`src/rtl/ham1511_scrub_ctrl_if.sv`:
```
// ham1511_scrub_ctrl_if: memory-port request/grant bus between scrubber and arbiter.
`timescale 1ns/1ps
interface ham1511_scrub_ctrl_if #(
    parameter int ADDR_W = 8
);
    logic              mem_req;
    logic              mem_we;
    logic              mem_grant;
    logic [ADDR_W-1:0] mem_addr;
    logic [14:0]       mem_wdata;
    logic [14:0]       mem_rdata;

    modport master (
        output mem_req, mem_we, mem_addr, mem_wdata,
        input  mem_grant, mem_rdata
    );

    modport slave (
        input  mem_req, mem_we, mem_addr, mem_wdata,
        output mem_grant, mem_rdata
    );
endinterface

```
`src/rtl/ham1511_scrub_ctrl.sv`:
```
// ham1511_scrub_ctrl: background scrubber for Hamming(15,11) memory, writes back corrected words.
// Optional error-location log enabled by defining SCRUB_ERR_LOG_EN.
`timescale 1ns/1ps
module ham1511_scrub_ctrl #(
    parameter int ADDR_W   = 8,
    parameter int INTERVAL = 1024,
    parameter int CNT_W    = 16
) (
    input  logic                  clk,
    input  logic                  rst_n,
    ham1511_scrub_ctrl_if.master  mem,
    input  logic                  enable_i,
    output logic [14:0]           dec_cw_o,
    input  logic [10:0]           dec_data_i,
    input  logic [3:0]            dec_syn_i,
    output logic [10:0]           enc_data_o,
    input  logic [14:0]           enc_cw_i,
    output logic                  busy_o,
    output logic                  pass_done_o,
    output logic [CNT_W-1:0]      corr_cnt_o
`ifdef SCRUB_ERR_LOG_EN
   ,output logic [ADDR_W-1:0]     err_addr_o,
    output logic [3:0]            err_syn_o,
    output logic                  err_valid_o
`endif
);
    localparam int CW = (INTERVAL > 1) ? $clog2(INTERVAL) : 1;

    typedef enum logic [2:0] {IDLE, WAIT, RD_REQ, RD_DATA, CHECK, WR_REQ, NEXT} state_t;

    state_t            state_q, state_d;
    logic [ADDR_W-1:0] addr_q, addr_d;
    logic [CW-1:0]     cnt_q, cnt_d;
    logic [14:0]       cw_q, cw_d;
    logic [10:0]       enc_q, enc_d;
    logic [CNT_W-1:0]  corr_q, corr_d;

    always_ff @(posedge clk or negedge rst_n) begin
        if (!rst_n) begin
            state_q <= IDLE;
            addr_q  <= '0;
            cnt_q   <= '0;
            cw_q    <= '0;
            enc_q   <= '0;
            corr_q  <= '0;
        end else begin
            state_q <= state_d;
            addr_q  <= addr_d;
            cnt_q   <= cnt_d;
            cw_q    <= cw_d;
            enc_q   <= enc_d;
            corr_q  <= corr_d;
        end
    end

    always_comb begin
        state_d = state_q;
        addr_d  = addr_q;
        cnt_d   = cnt_q;
        cw_d    = cw_q;
        enc_d   = enc_q;
        corr_d  = corr_q;
        case (state_q)
            IDLE: begin
                if (enable_i) begin
                    cnt_d   = CW'(INTERVAL - 1);
                    state_d = WAIT;
                end
            end
            WAIT: begin
                if (!enable_i)
                    state_d = IDLE;
                else if (cnt_q == '0)
                    state_d = RD_REQ;
                else
                    cnt_d = cnt_q - 1'b1;
            end
            RD_REQ:  state_d = mem.mem_grant ? RD_DATA : RD_REQ;
            RD_DATA: begin
                cw_d    = mem.mem_rdata;
                state_d = CHECK;
            end
            CHECK: begin
                // every non-zero syndrome is a correctable single-bit error at (15,11)
                if (dec_syn_i != 4'd0) begin
                    enc_d   = dec_data_i;
                    corr_d  = (&corr_q) ? corr_q : corr_q + 1'b1;
                    state_d = WR_REQ;
                end else begin
                    state_d = NEXT;
                end
            end
            WR_REQ:  state_d = mem.mem_grant ? NEXT : WR_REQ;
            NEXT: begin
                addr_d  = addr_q + 1'b1;
                cnt_d   = CW'(INTERVAL - 1);
                state_d = enable_i ? WAIT : IDLE;
            end
            default: state_d = IDLE;
        endcase
    end

    assign mem.mem_req   = (state_q == RD_REQ) || (state_q == WR_REQ);
    assign mem.mem_we    = (state_q == WR_REQ);
    assign mem.mem_addr  = addr_q;
    assign mem.mem_wdata = (state_q == WR_REQ) ? enc_cw_i : 15'd0;
    assign dec_cw_o      = cw_q;
    assign enc_data_o    = enc_q;
    assign busy_o        = (state_q != IDLE) && (state_q != WAIT);
    assign pass_done_o   = (state_q == NEXT) && (&addr_q);
    assign corr_cnt_o    = corr_q;

`ifdef SCRUB_ERR_LOG_EN
    logic [ADDR_W-1:0] err_addr_q;
    logic [3:0]        err_syn_q;
    logic              err_valid_q;

    always_ff @(posedge clk or negedge rst_n) begin
        if (!rst_n) begin
            err_addr_q  <= '0;
            err_syn_q   <= '0;
            err_valid_q <= 1'b0;
        end else if (state_q == CHECK && dec_syn_i != 4'd0) begin
            err_addr_q  <= addr_q;
            err_syn_q   <= dec_syn_i;
            err_valid_q <= 1'b1;
        end
    end

    assign err_addr_o  = err_addr_q;
    assign err_syn_o   = err_syn_q;
    assign err_valid_o = err_valid_q;
`endif
endmodule

```
`src/flat_wrapper.sv`:
```
// flat-port wrapper written by rule: the top's interface ports become plain ports
module ham1511_scrub_ctrl_flat 
#(
    parameter int ADDR_W   = 8,
    parameter int INTERVAL = 1024,
    parameter int CNT_W    = 16
)
  (clk, rst_n, enable_i, dec_cw_o, dec_data_i, dec_syn_i, enc_data_o, enc_cw_i, busy_o, pass_done_o, corr_cnt_o, mem_mem_req, mem_mem_we, mem_mem_addr, mem_mem_wdata, mem_mem_grant, mem_mem_rdata);
  ham1511_scrub_ctrl_if #(.ADDR_W(ADDR_W)) mem_i ();
  input  logic clk;
  input  logic rst_n;
  input  logic enable_i;
  output logic [14:0] dec_cw_o;
  input  logic [10:0] dec_data_i;
  input  logic [3:0] dec_syn_i;
  output logic [10:0] enc_data_o;
  input  logic [14:0] enc_cw_i;
  output logic busy_o;
  output logic pass_done_o;
  output logic [CNT_W-1:0] corr_cnt_o;
  output wire logic [$bits(mem_i.mem_req)-1:0] mem_mem_req;
  output wire logic [$bits(mem_i.mem_we)-1:0] mem_mem_we;
  output wire logic [$bits(mem_i.mem_addr)-1:0] mem_mem_addr;
  output wire logic [$bits(mem_i.mem_wdata)-1:0] mem_mem_wdata;
  input wire logic [$bits(mem_i.mem_grant)-1:0] mem_mem_grant;
  input wire logic [$bits(mem_i.mem_rdata)-1:0] mem_mem_rdata;
  assign mem_mem_req = mem_i.mem_req;
  assign mem_mem_we = mem_i.mem_we;
  assign mem_mem_addr = mem_i.mem_addr;
  assign mem_mem_wdata = mem_i.mem_wdata;
  assign mem_i.mem_grant = mem_mem_grant;
  assign mem_i.mem_rdata = mem_mem_rdata;
  ham1511_scrub_ctrl #(.ADDR_W(ADDR_W), .INTERVAL(INTERVAL), .CNT_W(CNT_W)) u_core (.clk(clk), .rst_n(rst_n), .mem(mem_i), .enable_i(enable_i), .dec_cw_o(dec_cw_o), .dec_data_i(dec_data_i), .dec_syn_i(dec_syn_i), .enc_data_o(enc_data_o), .enc_cw_i(enc_cw_i), .busy_o(busy_o), .pass_done_o(pass_done_o), .corr_cnt_o(corr_cnt_o));
endmodule
```
`config.mk`:
```
export PLATFORM = asap7
export DESIGN_NAME = ham1511_scrub_ctrl_flat
export DESIGN_NICKNAME = d
export VERILOG_FILES = /design/src/rtl/ham1511_scrub_ctrl_if.sv /design/src/rtl/ham1511_scrub_ctrl.sv /design/src/flat_wrapper.sv
export SDC_FILE = /design/constraint.sdc
export NUM_CORES = 1
export LEC_CHECK = 0
export ABC_AREA = 1
export BUFFER_PORTS_ARGS = -buffer_cell BUFx2_ASAP7_75t_R
export CORE_MARGIN = 1
export CORE_UTILIZATION = 48
export CORNER = BC
export CTS_CLUSTER_SIZE = 30
export DETAILED_ROUTE_END_ITERATION = 10
export PLACE_DENSITY = 0.75
export SLEW_MARGIN = 20
export SYNTH_ARGS = -nofsm -noshare
export SYNTH_HDL_FRONTEND = slang
export SYNTH_SLANG_ARGS = --single-unit
export TNS_END_PERCENT = 5
```
`constraint.sdc`:
```
# times in ps, capacitances in fF
create_clock -name clk -period 210 [get_ports clk]
set_input_delay 0 -clock clk [delete_from_list [all_inputs] [get_ports clk]]
set_output_delay 0 -clock clk [all_outputs]
set_load 1 [all_outputs]
```
==> results of run 1 <==
[worst max-delay path by stage]
stage	cells past startpoint	slack, ps	endpoint
global route	7	-0.3	u_core.dec_cw_o[13]
floorplan	6	20	u_core.mem.mem_addr[6]
detailed placement	7	16	u_core.corr_cnt_o[14]
global placement	7	21	u_core.corr_cnt_o[14]
CTS	7	1	pass_done_o
finish	6	5	u_core.dec_cw_o[11]
[per-stage QoR]
stage | setup TNS, ps | std cells
global placement | 0 | 669
finish | 0 | 791
detailed placement | 0 | 669
CTS | 0 | 784
floorplan | 0 | 467
global route | -0.313 | 791
[where the power goes]
| part | leakage [µW] | switching, µW | internal, µW |
|---|---|---|---|
| logic | 0.0319 | 679 | 601 |
| clock network | 0.00130 | 160 | 178 |
| registers | 0.00716 | 116 | 629 |
[per-layer routing]
metal	global-route usage, %	up-vias
M1	-	1807
M2	21.7	2400
M3	19.5	295
M4	2.11	76
M5	4.36	0
M6	0	0
M7	0	-
[critical path: stages (launching register included)]
cell and delay, ps:
DFFASRHQNx1 55, INVx3 12, BUFx3 27, AND3x1 24, BUFx3 33, AO21x1 21
BUFx2 13
[Yosys cell counts, drive strengths merged]
| cell | n |
|---|---|
| AOI211 | 1 |
| AOI21 | 23 |
| AND3 | 34 |
| AO21 | 33 |
| OR2 | 2 |
| AND2 | 8 |
| NOR3 | 6 |
| NAND3 | 7 |
| OA211 | 1 |
| OAI21 | 27 |
| DFFASRHQN | 63 |
| NOR2 | 58 |
| INV | 78 |
| NAND2 | 37 |
| TIEHI | 1 |
| OA21 | 4 |
| BUF | 13 |
| XOR2 | 9 |
[registers in the layout (all words and copies together) (netlist names)]
name	count
u_core.cnt_q	10
u_core.corr_cnt_o	16
u_core.state_q	3
u_core.dec_cw_o	15
u_core.enc_data_o	11
u_core.mem.mem_addr	8
[timing repair]
item / 4_1_cts / 5_1_grt
setup buffers: 4 / 3
gates resized for setup: 0 / 1
pin swaps: 2 / 1
hold buffers: 95 / 4
setup endpoints to repair: 1 / 9
endpoints found under the hold margin: 52 / 6
[cell type report]
class | instances | share of cell area, %
tie cells | 63 | 3.51
clock buffers | 15 | 2.06
flip-flops and latches | 63 | 30.5
multi-input cells | 250 | 33.0
well taps | 78 | 2.90
clock inverters | 1 | 0.112
inverters | 78 | 4.56
repair buffers | 243 | 23.4
[kinds of logic after synthesis]
group / synth area share, %
xor gates and xnor gates: 2.65
buffers and inverters: 8.69
and+or+nand+nor: 27.5
DFF: 43.8
other: 0.0802
AOI/OAI and AO/OA: 17.3
==> metrics.txt, run 1 <==
status complete, no violations; drt drc 0; Core ar. 111 µm²; worst-skew pair later-pin latency 45 ps; R2R depth 6; die width 12.7 µm; share of layout cells above drive strength 1 42.2%; post-synthesis average cell area 0.135 µm²; Seq/Total Area, Yosys 43.8%; Die Height 12.7 µm; GP Congestion 0.543; vias in the first global route 4563; synthesis-stage register bit count 63; area of the multi-input gates 25.9 µm²; clock period minus final worst setup slack 205 ps; final WL 1.23 mm; Fin Clk Skew 3.30 ps; Total Routing Usage GR 9.70%; nature of the critical path startpoint flip-flop; root cell of the clock tree BUFx2; dpl ws 16.0 ps; final core utilization 70.3%; library cells used by synthesis 27; DR WL M4 114 µm; Achievable Freq 4880 MHz; clock-pin slew on the worst setup and hold paths 23 ps; Min-Delay Endpoint u_core.state_q[0]; fillcell total 523; CP arrival 237 ps; worst reg2reg setup slack 5 ps; clk sink count 63; M3 WL 605 µm; fin nets 757; gr ovfl total 0; Critical path origin u_core.state_q[0]; CP Max Fanout 25; CTS tree built; Pre-Repair DR Iteration Count 4; worst slew pin tran 82.1 ps; Worst Min Path Start mem_mem_grant; hold path cells 6; Reg area 23.9 µm²; Final Power 2360 µW; Peak VDD IR 0.0115 V; Highest Signal Layer M5; reg2reg end u_core.dec_cw_o[11]; # setup viols final 0; Max-Cap Viols 0; Initial DRC Count 85; Final Hold Viols 0; Mapped Cells 405; pin count of the biggest net entering global routing 40; P per Cell Area 30100 nW/µm²; CTS Buffer Depth 2; worst r2r src u_core.state_q[0]; routed vias/inst 5.79; largest cells by area after synthesis DFFASRHQNx1 (44%), NOR2x1 (8.3%), INVx1 (5.9%); Cell Area, Placed 68.8 µm²; Yosys warning total 1; wire per inst 1.55 µm; crit path capture type flip-flop; finished layout cell area 78.4 µm²; DRT antenna net count 0; num rows 39; die area 160 µm²; Final Max Slew Viols 0; Starting Density 48.9%; layout overhead on the synthesized area 43.8%; Rel. slew slack 74.3%; hold slack 1.90 ps; Detailed Place HPWL 870 µm; Synth area leader DFFASRHQNx1; first-pass GRT wire length 2.08 mm; Setup WS post-layout 5.03 ps; CP required 242 ps; DR vias 4578; crit share post-route 97.6%; most frequent cells in the layout BUFx2 (227), INVx1 (73), DFFASRHQNx1 (63), TIEHIx1 (63), NOR2x1 (52); leakage power 0.0404 µW; WL M2 443 µm; Synth top area share 43.8%; H-tree depth 3; Worst Hold Class primary input to flip-flop; Crit Path Class flip-flop to flip-flop; # diodes 0; Post-Syn Area 54.5 µm²; TritonCTS buffer count 9; I/O Buffers 117; commonest non-fill, non-tap cell in the layout BUFx2; top-level port count 118
(Power assumes the default switching activity.)
==> run 2, diff against run 1 <==
CORE_UTILIZATION = 50   (was 48)
PLACE_DENSITY = 0.77   (was 0.75)
==> run 2 against run 1 <==
Sequential share of layout area up 0.21 points. Cell count down 1.1%. Wire length up 0.24%. Highest routed layer unchanged.
==> metrics.txt, run 2 (synthesized netlist as in run 1, its figures left out) <==
clk sink count 63; finished layout cell area 77.9 µm²; GRT Max-Usage Layer M2; area of the multi-input gates 25.9 µm²; I/O Buffers 117; H-tree depth 3; R2R depth 9; max reg flops 16; wire per inst 1.57 µm; num rows 38; CTS tree built; CP Max Fanout 9; Final Non-Filler Cells 782; Final Max Slew Viols 0; Setup WS post-layout 10.5 ps; dpl ws 14.1 ps; Rel. slew slack 71.5%; CTS Buffer Depth 2; DR vias 4508; # setup viols final 0; Buf/Inv on CP 5; Crit Path Class flip-flop to flip-flop; Crit-path slowest cell DFFASRHQNx1; Achievable Freq 5010 MHz; first-pass GRT wire length 2.01 mm; leakage power 0.0401 µW; CP required 242 ps; status complete, no violations; Starting Density 51.3%; CP cell instances BUFx3, INVx2, NAND2x2, BUFx3, NAND2x2, INVx5, AOI21x1, INVx4, OAI21x1; crit share post-route 95.0%; gr ovfl total 0; Worst Hold Class primary input to flip-flop; DRT antenna net count 0; pin count of the biggest net entering global routing 27; Die Height 12.4 µm; Cell Area, Placed 68.5 µm²; share of layout cells above drive strength 1 41.6%; Core ar. 106 µm²; setup_tns 0 ps; M3 usage 21.0%; hold slack 2.53 ps; Total Routing Usage GR 9.96%; most frequent cells in the layout BUFx2 (222), INVx1 (73), DFFASRHQNx1 (63), TIEHIx1 (63), NOR2x1 (52); hold path cells 5; Reg area 23.9 µm²; GR Layer Usage M2 21.2%; fin nets 751; commonest non-fill, non-tap cell in the layout BUFx2; die area 155 µm²; DP Cell Count 665; vias in the first global route 4545; clock period minus final worst setup slack 200 ps; CP max stage delay 42 ps; crit path capture type flip-flop; stages on the worst setup path 9; Peak VDD IR 0.0121 V; fillcell total 539; nature of the critical path startpoint flip-flop; drt drc 0; GP Congestion 0.562; worst-skew pair later-pin latency 45 ps; Pre-Repair DR Iteration Count 3; Initial DRC Count 95; routed vias/inst 5.76; clock-pin slew on the worst setup and hold paths 22 ps; Detailed Place HPWL 877 µm; layout overhead on the synthesized area 42.8%; TritonCTS buffer count 9; die width 12.4 µm; root cell of the clock tree BUFx2; worst slew pin tran 91.0 ps; Max-Cap Viols 0; CP arrival 231 ps; GR M4 Demand/Resource 2.84%; Fin Clk Skew 4.18 ps; P per Cell Area 30300 nW/µm²; top-level port count 118; CP delay by family, top buffers and inverters; Final Hold Viols 0; # diodes 0; final WL 1.23 mm
run 2: worst paths after layout:
| path | from | endpoint | slack [ps] |
|---|---|---|---|
| setup / recovery | u_core.state_q[2] | u_core.cnt_q[0] | 10 |
| hold / removal | mem_mem_rdata[14] | u_core.dec_cw_o[14] | 3 |
| setup reg to reg | u_core.state_q[2] | u_core.cnt_q[0] | 10 |
| hold reg to reg | u_core.corr_cnt_o[15] | u_core.corr_cnt_o[15] | 42 |
| max in group asynchronous | rst_n | u_core.dec_cw_o[12] | 171 |
| min in group asynchronous | rst_n | u_core.corr_cnt_o[0] | 4 |
run 2: worst min-delay path, delay by kind of cell:
kind | cells | cell delay, ps
AO/OA/AOI/OAI | 1 | 14
buffers and inverters | 4 | 47
run 2: metrics by stage:
stage	total power, µW	utilization, %
3_5_place_dp	1890	64.4
6_report	2360	73.2
3_3_place_gp	1870	64.4
2_1_floorplan	1590	-
4_1_cts	2350	72.5
5_1_grt	2450	73.2
run 2: cell type report:
class	instances	share of cell area (%)
clock buffer	14	2.06
clock inverter	1	0.112
inverter	78	4.59
multi-input combinational	250	33.2
sequential	63	30.7
tap	76	2.85
tie	63	3.54
timing repair buffer	237	23.0
run 2: repair_timing:
| item | in CTS | in global routing |
|---|---|---|
| setup buffers | 3 | 4 |
| pin swaps | 2 | 2 |
| endpoints found under the hold margin | 54 | 5 |
| gates resized for setup | 1 | 0 |
| setup endpoints to repair | 1 | 1 |
| hold buffers | 90 | 5 |
run 2: per-layer routing:
metal	vias to the layer above	wire length, µm
M1	1794	-
M2	2383	434
M3	258	624
M4	73	115
M5	0	57
M6	0	0
M7	-	0
run 2: where the power goes:
group | internal [µW] | leakage [µW] | switching, µW
combinational | 597 | 0.0316 | 680
sequential | 629 | 0.00716 | 112
clock | 183 | 0.00134 | 159
